===== src/rtl/recirculador_param.sv =====
// -----------------------------------------------------------------------------
// recirculador_param
//
// Parametrised lane recirculation stage for the PHY data path. Every cycle each
// valid lane word goes either to the main path (toward the FIFOs) or back to
// the recirculation path (toward the stimulus source). Each lane has a one-entry
// hold buffer that absorbs main-path backpressure. A DRAIN state empties the
// holds before the stage recirculates, so a mode change never loses a held
// word. Per-lane sticky flags record words dropped because a hold was full.
//
// Optional feature macro: RECIRC_COUNT_EN
//   defined   : recirc_count is a saturating count of recirculated words.
//   undefined : no counter logic is built and recirc_count is tied to 0.
//
// Ports
//   clk           in   1              clock; all state updates on posedge
//   reset         in   1              asynchronous, active-high reset
//   data_in       in   LANES*DATA_W   lane i = data_in[i*DATA_W +: DATA_W]
//   valid_in      in   LANES          per-lane word valid
//   idl           in   1              1 = link idle/training (recirculate)
//   pause         in   1              main-path backpressure
//   data_out      out  LANES*DATA_W   main-path data, registered
//   valid_out     out  LANES          main-path valid, registered
//   recirc_data   out  LANES*DATA_W   recirculation data, registered
//   recirc_valid  out  LANES          recirculation valid, registered
//   overflow      out  LANES          sticky per-lane drop flag
//   recirc_count  out  CNT_W          saturating recirculated-word count
//
// state   | meaning
// --------+---------------------------------------------------------------
// FWD     | forward to main path; holds absorb pause (reset state)
// DRAIN   | link idle but holds not empty; input recirculates, holds drain
// RECIRC  | link idle, holds empty; all valid input recirculates
// -----------------------------------------------------------------------------
module recirculador_param #(
    parameter int DATA_W = 8,
    parameter int LANES  = 4,
    parameter int CNT_W  = 16
) (
    input  logic                    clk,
    input  logic                    reset,
    input  logic [LANES*DATA_W-1:0] data_in,
    input  logic [LANES-1:0]        valid_in,
    input  logic                    idl,
    input  logic                    pause,
    output logic [LANES*DATA_W-1:0] data_out,
    output logic [LANES-1:0]        valid_out,
    output logic [LANES*DATA_W-1:0] recirc_data,
    output logic [LANES-1:0]        recirc_valid,
    output logic [LANES-1:0]        overflow,
    output logic [CNT_W-1:0]        recirc_count
);

    typedef enum logic [1:0] {
        ST_FWD    = 2'd0,
        ST_DRAIN  = 2'd1,
        ST_RECIRC = 2'd2
    } state_t;

    state_t state;
    state_t state_nxt;

    logic [LANES*DATA_W-1:0] hold_data;
    logic [LANES-1:0]        hold_full;

    logic [LANES*DATA_W-1:0] nxt_data_out;
    logic [LANES-1:0]        nxt_valid_out;
    logic [LANES*DATA_W-1:0] nxt_recirc_data;
    logic [LANES-1:0]        nxt_recirc_valid;
    logic [LANES*DATA_W-1:0] nxt_hold_data;
    logic [LANES-1:0]        nxt_hold_full;
    logic [LANES-1:0]        nxt_overflow;

    // ------------------------------------------------------------------
    // State register
    // ------------------------------------------------------------------
    always_ff @(posedge clk or posedge reset) begin
        if (reset) begin
            state <= ST_FWD;
        end else begin
            state <= state_nxt;
        end
    end

    // ------------------------------------------------------------------
    // Next-state logic. Hold occupancy is judged after this edge's
    // updates, so a word captured on the same edge idl rises still forces
    // a pass through DRAIN instead of being stranded in RECIRC.
    // ------------------------------------------------------------------
    always_comb begin
        state_nxt = state;
        case (state)
            ST_FWD: begin
                if (idl) begin
                    state_nxt = (|nxt_hold_full) ? ST_DRAIN : ST_RECIRC;
                end
            end
            ST_DRAIN: begin
                if (!idl) begin
                    state_nxt = ST_FWD;
                end else if (!(|nxt_hold_full)) begin
                    state_nxt = ST_RECIRC;
                end
            end
            ST_RECIRC: begin
                if (!idl) begin
                    state_nxt = ST_FWD;
                end
            end
            default: state_nxt = ST_FWD;
        endcase
    end

    // ------------------------------------------------------------------
    // Output / lane routing logic. Data registers keep their previous
    // contents unless a word is actually emitted on that path.
    // ------------------------------------------------------------------
    always_comb begin
        nxt_data_out     = data_out;
        nxt_valid_out    = '0;
        nxt_recirc_data  = recirc_data;
        nxt_recirc_valid = '0;
        nxt_hold_data    = hold_data;
        nxt_hold_full    = hold_full;
        nxt_overflow     = overflow;

        for (int i = 0; i < LANES; i++) begin
            case (state)
                ST_FWD: begin
                    if (hold_full[i]) begin
                        if (!pause) begin
                            nxt_data_out[i*DATA_W +: DATA_W] = hold_data[i*DATA_W +: DATA_W];
                            nxt_valid_out[i] = 1'b1;
                            nxt_hold_full[i] = valid_in[i];
                            if (valid_in[i]) begin
                                nxt_hold_data[i*DATA_W +: DATA_W] = data_in[i*DATA_W +: DATA_W];
                            end
                        end else if (valid_in[i]) begin
                            // hold occupied and main path stalled: word is lost
                            nxt_overflow[i] = 1'b1;
                        end
                    end else if (valid_in[i]) begin
                        if (!pause) begin
                            nxt_data_out[i*DATA_W +: DATA_W] = data_in[i*DATA_W +: DATA_W];
                            nxt_valid_out[i] = 1'b1;
                        end else begin
                            nxt_hold_data[i*DATA_W +: DATA_W] = data_in[i*DATA_W +: DATA_W];
                            nxt_hold_full[i] = 1'b1;
                        end
                    end
                end
                ST_DRAIN: begin
                    if (valid_in[i]) begin
                        nxt_recirc_data[i*DATA_W +: DATA_W] = data_in[i*DATA_W +: DATA_W];
                        nxt_recirc_valid[i] = 1'b1;
                    end
                    if (hold_full[i] && !pause) begin
                        nxt_data_out[i*DATA_W +: DATA_W] = hold_data[i*DATA_W +: DATA_W];
                        nxt_valid_out[i] = 1'b1;
                        nxt_hold_full[i] = 1'b0;
                    end
                end
                default: begin
                    // RECIRC: holds are always empty here; pause is irrelevant
                    if (valid_in[i]) begin
                        nxt_recirc_data[i*DATA_W +: DATA_W] = data_in[i*DATA_W +: DATA_W];
                        nxt_recirc_valid[i] = 1'b1;
                    end
                end
            endcase
        end
    end

    // ------------------------------------------------------------------
    // Datapath registers
    // ------------------------------------------------------------------
    always_ff @(posedge clk or posedge reset) begin
        if (reset) begin
            data_out     <= '0;
            valid_out    <= '0;
            recirc_data  <= '0;
            recirc_valid <= '0;
            overflow     <= '0;
            hold_data    <= '0;
            hold_full    <= '0;
        end else begin
            data_out     <= nxt_data_out;
            valid_out    <= nxt_valid_out;
            recirc_data  <= nxt_recirc_data;
            recirc_valid <= nxt_recirc_valid;
            overflow     <= nxt_overflow;
            hold_data    <= nxt_hold_data;
            hold_full    <= nxt_hold_full;
        end
    end

    // ------------------------------------------------------------------
    // Recirculated-word counter
    // ------------------------------------------------------------------
`ifdef RECIRC_COUNT_EN
    localparam int PC_W  = $clog2(LANES + 1);
    localparam int SUM_W = CNT_W + PC_W;

    logic [PC_W-1:0]  pop;
    logic [SUM_W-1:0] cnt_sum;
    logic [SUM_W-1:0] cnt_max;

    always_comb begin
        pop = '0;
        for (int i = 0; i < LANES; i++) begin
            pop = pop + PC_W'(nxt_recirc_valid[i]);
        end
    end

    // widened add so the saturation compare sees the carry
    assign cnt_sum = SUM_W'(recirc_count) + SUM_W'(pop);
    assign cnt_max = SUM_W'({CNT_W{1'b1}});

    always_ff @(posedge clk or posedge reset) begin
        if (reset) begin
            recirc_count <= '0;
        end else if (cnt_sum > cnt_max) begin
            recirc_count <= {CNT_W{1'b1}};
        end else begin
            recirc_count <= cnt_sum[CNT_W-1:0];
        end
    end
`else
    assign recirc_count = '0;
`endif

endmodule


===== config.mk =====
export PLATFORM = ihp-sg13g2
export DESIGN_NAME = recirculador_param
export DESIGN_NICKNAME = d
export VERILOG_FILES = /design/src/rtl/recirculador_param.sv
export SDC_FILE = /design/constraint.sdc
export NUM_CORES = 1
export LEC_CHECK = 0
export ABC_CLOCK_PERIOD_IN_PS = 2270
export BUFFER_PORTS_ARGS = -buffer_cell sg13g2_buf_2
export CORE_UTILIZATION = 48
export CTS_CLUSTER_SIZE = 8
export DETAILED_ROUTE_END_ITERATION = 6
export GPL_TIMING_DRIVEN = 0
export PLACE_DENSITY_LB_ADDON = 0.3
export REMOVE_ABC_BUFFERS = 1
export SLEW_MARGIN = 20
export SYNTH_ARGS = -nofsm -noshare
export SYNTH_HDL_FRONTEND = slang
export SYNTH_SLANG_ARGS = --single-unit

===== constraint.sdc =====
create_clock -name clk -period 2.27 [get_ports clk]
set_input_delay 0.227 -clock clk [delete_from_list [all_inputs] [get_ports clk]]
set_output_delay 0.227 -clock clk [all_outputs]
set_load 0.01 [all_outputs]

==> results of run 1 <==
==> placed cells by master, fill, tap and decap left out, types with 16 or more instances in the layout <==
cell type	count
a21oi_1	41
buf_1	44
buf_2	115
buf_4	33
buf_8	16
dfrbpq_1	114
dlygate4sd3_1	31
inv_1	26
mux2_1	64
nand2_1	32
nor2b_1	27
o21ai_1	45
tielo	16
==> Yosys cell counts <==
cell	n
nand2b_1	4
and3_1	1
nor2_2	5
nand2_1	32
nor2b_2	10
nand4_1	4
mux2_1	64
tielo	1
a21oi_1	41
buf_4	14
inv_1	12
dfrbpq_1	114
buf_8	6
o21ai_1	45
nor2b_1	27
nand3_1	4
xor2_1	4
buf_1	16
buf_2	4
nor2_1	1
or4_1	1
==> power groups by stage <==
stage | sequential, mW | combinational (mW) | clock [mW]
final | 4.32 | 2.24 | 1.69
after global routing | 4.40 | 2.48 | 1.83
after CTS | 4.33 | 2.25 | 1.72
after detailed placement | 4.35 | 2.23 | 0
after global placement | 4.37 | 2.07 | 0
after floorplan | 4.45 | 1.21 | 0
==> sequential cells by signal, summed over array words and instances (netlist names) <==
name	cells
data_out	32
hold_data	32
recirc_data	32
hold_full	4
overflow	4
recirc_valid	4
valid_out	4
state	2
==> worst min path at each step <==
| stage | to | slack [ps] | cells after the start |
|---|---|---|---|
| finish | overflow[1] | 20 | 3 |
| global route | hold_data[18] | 4 | 2 |
| CTS | recirc_data[25] | 0 | 2 |
| detailed placement | data_out[4] | 280 | 2 |
| global placement | data_out[26] | 270 | 2 |
| floorplan | data_out[16] | 290 | 2 |
==> worst reg2reg max path: cells and delay by family, from the launching register on <==
kind	cells	stage delay (ps)
buffers and inverters	2	360
DFF	1	200
and+or+nand+nor	2	560
muxes	1	230
==> per-layer routing <==
metal | global-route usage | vias to the layer above
Metal2 | 0.186 | 1606
Metal1 | - | 1911
Metal3 | 0.133 | 35
Metal5 | 0 | -
Metal4 | 0 | 0
==> kinds of logic after synthesis <==
group	Yosys count
compound gates	86
xor+xnor	4
buf+inv	52
flops	114
mux	64
other cells	1
simple gates	89
==> area by class of cell <==
cell class | count | area [um2]
tie | 16 | 116
multi-input combinational | 243 | 2810
fill | 899 | 6660
clock inverter | 14 | 76.2
inverter | 12 | 65.3
clock buffer | 49 | 856
sequential | 114 | 5580
timing repair buffer | 190 | 1870
==> key figures, run 1 <==
Min path
  – HP Start: valid_in[1]
  – Hold WC Path Type: input pin to flop

Power
  – Comb power frac: 0.272
  – Final Power: 8.25 mW
  – Clock power share: 0.205
  – Sequential Power Share: 0.524
  – Power Density: 726 mW/mm2
  – Total internal power: 6.25 mW
  – Sw Pwr: 2.01 mW
  – Sw Share: 0.243
  – Peak supply drop: 0.00963 V
  – Lkg Pwr: 501 nW

Logic synthesis
  – Largest family of logic cells by synthesized area: multiplexers
  – Post-synthesis sequential area ratio: 0.623
  – Simple-Gate Fraction of Synth Area: 0.0903
  – Post-Synthesis Cells: 410
  – Synth area leaders: dfrbpq_1, mux2_1, o21ai_1
  – Post-synth cell types: 21
  – Warnings from Yosys: 1
  – XOR/XNOR Fraction of Synth Area: 0.00648
  – Compound-Gate Fraction of Synth Area: 0.0870
  – Mapped cell area: 0.00896 mm2
  – Area share of the largest cell type after synthesis: 0.623
  – FF+latch count, synth: 114
  – Post-Syn Area per Cell: 21.9 um2
  – Cell accounting for the most synthesized area: dfrbpq_1
  – Mux contribution to synthesized area: 0.130

Routing
  – Metal3 wire len: 8050 um
  – Vias: 3,552
  – DR vias/cell: 5.57
  – First-pass DRT Iterations: 4
  – Routed wire length: 17,400 um
  – WL Metal4: 202 um
  – Routed WL per cell: 27.3 um
  – Antenna Nets Post-Route: 0
  – Initial DRC Count: 136
  – DR top layer: Metal4
  – WL Metal2: 9190 um
  – DR DRC count: 0

Die
  – Die footprint: 0.0295 mm2
  – Ports: 132
  – Chip width: 172 um
  – Initial core utilization: 0.497
  – Tapcells: 0
  – Die Ht: 172 um
  – Core ar.: 0.0180 mm2
  – Site row count: 35

STA
  – Least-Margin Pin Slew: 518 ps
  – Max-slew headroom: 0.793
  – Max frequency: 675 MHz
  – Setup violators final: 0
  – Crit share post-route: 0.653
  – Final-report hold violation count: 0
  – Setup Skew: 5.57 ps
  – Slew Limit Fails: 0
  – Worst hold margin: 21.9 ps
  – Post-layout min period: 1480 ps
  – Setup TNS: 0 ps
  – Max-fanout violation count: 1
  – RSZ-0062 raised after global routing: no
  – Final Worst Setup Slack: 788 ps

Layout
  – Area growth, synth to finish: 26.9%
  – Fin util: 0.631
  – Share of cells above drive strength 1: 0.281
  – Final Non-Filler Cells: 638
  – Nets@finish: 666
  – N_diodes: 0
  – Post-route cell area: 0.0114 mm2

Placed design
  – Dpl ws: 771 ps
  – Placed cell areas: 0.00994 mm2
  – IO Port Bufs: 115
  – GP Congestion: 0.536
  – Placed instance count: 544
  – Post-detail-place hpwl: 12,700 um

Global route
  – Vias in the first global route: 3,855
  – Largest net degree at the start of global routing: 17
  – Global-route wire length before repair: 26,300 um
  – Initial antenna violation count: 0
  – Gr usage total: 0.0784
  – Total congestion overflow: 0

Worst setup path
  – Kind of critical path: flop to flop
  – Delay of the slowest critical-path stage: 480 ps
  – Worst path slowest cell: nand3_1
  – Crit path to: hold_data[18]
  – Worst R2R Start: state[0]
  – RR Endpoint: hold_data[18]
  – Critical Path Start Type: flop
  – Most used cell, CP: buf_1
  – Worst Path Max Fanout: 8
  – Setup crit end kind: flop
  – WP buf/inv: 2
  – Worst-case reg-to-reg path depth: 5
  – Worst setup startpoint: state[0]
  – Crit path cell chain: buf_1, nor2_2, buf_1, nand3_1, mux2_1
  – Crit path depth: 5
  – Req. time, crit path: 2560 ps
  – R2r setup slk: 790 ps
  – Critical path data arrival time: 1780 ps
  – CP top delay family: simple AND/OR/NAND/NOR gates

Clock network
  – CTS tree: done
  – Post-CTS Setup Inserts: 0
  – Post-CTS sizing: 0
  – Hold Buf Count CTS: 5
  – CTS root buf: buf_4
  – Latest clock arrival within the worst-skew pair: 420 ps
  – Worst-path clk slew: 40 ps
  – Htree depth: 5
  – Clk buf depth: 3
  – Sink Count: 114
  – Num CTS Buffers: 49

Outcome
  – Outcome: complete, but fails checks
  – Failing checks: max-fanout violations

Flow run
  – Max Cap Violations: 0
No activity file was read; power rests on OpenSTA's default activity.
==> inputs of run 2 (changes only) <==
- ABC_CLOCK_PERIOD_IN_PS: 2270 -> 1500
- CORE_UTILIZATION: 48 -> 50
- clock period: 2.27 -> 1.5 ns (I/O delays scaled with it)
==> run 2 against run 1 <==
Compared with the run above: the flow still finishes with violations (max-fanout violations); combinational power up 56%; maximum frequency rose by 6.2%; clock skew grew 0.72 ps; register-to-register slack got worse by 680 ps.
==> key figures, run 2 (synthesized netlist as in run 1, its figures left out) <==
Layout
  – Area growth, synth to finish: 28.8%
  – Area of the multi-input gates: 0.00281 mm2 (+0.13%)
  – Fin util: 0.654 (+0.0230)
  – Filler cell count: 817 (-9.1%)
  – Share of cells above drive strength 1: 0.287 (+0.00603)
  – Commonest non-fill, non-tap cell in the layout: buf_2
  – Final Non-Filler Cells: 649 (+1.7%)
  – Largest registers: data_out x32, hold_data x32, recirc_data x32
  – Commonest cells after routing, fill and taps aside: buf_2, dfrbpq_1, mux2_1, o21ai_1, buf_1
  – Nets@finish: 677 (+1.7%)
  – N_diodes: 0 (unchanged)
  – Register area: 0.00558 mm2 (unchanged)

Power
  – Peak supply drop: 0.00975 V (+1.2%)
  – Power Density: 1090 mW/mm2 (+50%)
  – Lkg Pwr: 477 nW (-4.7%)

STA
  – Max-slew headroom: 0.808 (+0.0147)
  – Setup TNS: 0 ps (unchanged)
  – Max-fanout violation count: 1 (unchanged)
  – Post-layout min period: 1400 ps (-86.1 ps)
  – Final Worst Setup Slack: 104 ps (-684 ps)
  – Slew Limit Fails: 0 (unchanged)
  – Max frequency: 716 MHz (+6.2%)
  – Least-Margin Pin Slew: 482 ps (-36.9 ps)
  – Final-report hold violation count: 0 (unchanged)
  – Crit share post-route: 0.931 (+0.278)
  – Setup violators final: 0 (unchanged)
  – RSZ-0062 raised after global routing: no
  – Worst hold margin: 67.9 ps (+46.0 ps)
  – Setup Skew: 6.29 ps (+0.722 ps)

Worst setup path
  – WP buf/inv: 3 (+1)
  – Worst path slowest cell: buf_1
  – Worst Path Max Fanout: 8 (unchanged)
  – Setup crit end kind: flop
  – Delay of the slowest critical-path stage: 250 ps (-230 ps)
  – Worst-case reg-to-reg path depth: 7 (+2)
  – Critical path data arrival time: 1690 ps (-90 ps)
  – Kind of critical path: flop to flop
  – Req. time, crit path: 1790 ps (-770 ps)
  – Crit path depth: 7 (+2)
  – Crit path cell chain: buf_2, nor2b_2, o21ai_1, buf_1, buf_1, nand2_1, o21ai_1
  – CP top delay family: buffers and inverters
  – Critical Path Start Type: flop

Die
  – Initial core utilization: 0.508 (+0.0107)
  – Chip width: 169 um (-1.6%)
  – Tapcells: 0 (unchanged)
  – Die footprint: 0.0285 mm2 (-3.2%)
  – Ports: 132 (unchanged)
  – Core ar.: 0.0177 mm2 (-2.1%)
  – Site row count: 35 (unchanged)
  – Die Ht: 169 um (-1.6%)

Placed design
  – Dpl ws: -14.6 ps (-786 ps)
  – Post-detail-place hpwl: 12,800 um (+0.42%)
  – GP Congestion: 0.527 (-1.7%)
  – IO Port Bufs: 115 (unchanged)
  – Placed instance count: 546 (+0.37%)

Flow run
  – Max Cap Violations: 0 (unchanged)

Routing
  – First-pass DRT Iterations: 4 (unchanged)
  – Vias: 3,633 (+2.3%)
  – DR vias/cell: 5.60 (+0.55%)
  – Routed wire length: 17,700 um (+1.4%)
  – Routed WL per cell: 27.3 um (-0.31%)
  – Antenna Nets Post-Route: 0 (unchanged)
  – Initial DRC Count: 150 (+10%)
  – WL Metal2: 9910 um (+7.9%)
  – Metal3 wire len: 7710 um (-4.2%)
  – WL Metal4: 65 um (-68%)
  – DR DRC count: 0 (unchanged)

Clock network
  – Latest clock arrival within the worst-skew pair: 430 ps (about the same)
  – CTS tree: done
  – Htree depth: 5 (unchanged)
  – CTS root buf: buf_4
  – Sink Count: 114 (unchanged)
  – Num CTS Buffers: 49 (unchanged)
  – Clk buf depth: 3 (unchanged)
  – Worst-path clk slew: 40 ps (about the same)

Global route
  – Total congestion overflow: 0 (unchanged)
  – Largest net degree at the start of global routing: 17 (unchanged)
  – Global-route wire length before repair: 27,700 um (+5.7%)
  – Top Usage Layer GRT: Metal2
  – Metal4 GRT Util: 0.000160 (+0.000160)
  – Vias in the first global route: 4,023 (+4.4%)
  – Gr usage total: 0.0851 (+0.00666)
  – Grt Metal2 use: 0.218 (+0.0322)
  – Initial antenna violation count: 0 (unchanged)
  – Metal3 GRT Util: 0.132 (-0.00112)

Outcome
  – Outcome: complete, but fails checks
  – Failing checks: max-fanout violations

Min path
  – Hold WC Path Type: input pin to asynchronous set/reset pin
run 2: cell count changes in the layout (fill, tap and decap cells not counted), sizes merged:
cell | before | now
buf | 208 | 213
dlygate4sd3 | 31 | 37
run 2: final cells by class:
| type | instances | area share |
|---|---|---|
| clock buffer | 49 | 0.0742 |
| clock inverter | 14 | 0.00660 |
| sequential | 114 | 0.484 |
| tie | 16 | 0.0101 |
| multi-input combinational | 243 | 0.244 |
| inverter | 12 | 0.00566 |
| timing repair buffer | 201 | 0.176 |
run 2: final timing paths:
| kind | start | endpoint | slack (ps) |
|---|---|---|---|
| min in group clk | pause | valid_out[1] | 70 |
| setup reg to reg | state[0] | data_out[17] | 100 |
| hold reg to reg | data_out[15] | data_out[15] | 280 |
| hold / removal | reset | hold_data[27] | 70 |
| setup / recovery | state[0] | data_out[17] | 100 |
| max in group asynchronous | reset | hold_data[10] | 670 |
run 2: where the power goes:
group | internal (mW) | switching (mW) | total [mW]
clock network | 1.61 | 0.956 | 2.56
registers | 6.09 | 0.458 | 6.54
logic | 1.80 | 1.68 | 3.49
run 2: metal layers:
metal / share of wire / up-vias
Metal5: 0 / -
Metal4: 0.0037 / 0
Metal3: 0.44 / 19
Metal2: 0.56 / 1691
Metal1: - / 1923
run 2: repair_timing:
action | in CTS | in global routing
hold buffers | 37 | 0
resized for setup | 0 | 4
gates cloned | 0 | 0
endpoints found under the hold margin | 108 | 0
setup buffers | 1 | 2
setup endpoints to repair | 8 | 28
pin swaps | 1 | 2
run 2: worst register-to-register path, delay by kind of cell (launching register included):
family / cells / stage delay [ps]
buf+inv: 3 / 630
compound gates: 2 / 260
simple gates: 2 / 140
flops: 1 / 230
run 2: stage by stage:
step / area (um2) / power [mW]
after detailed placement: 9950 / 9.99
after global placement: 9620 / 9.75
after global routing: 11500 / 13.2
after floorplan: 8570 / 8.57
final: 11500 / 12.6
after CTS: 11500 / 12.6
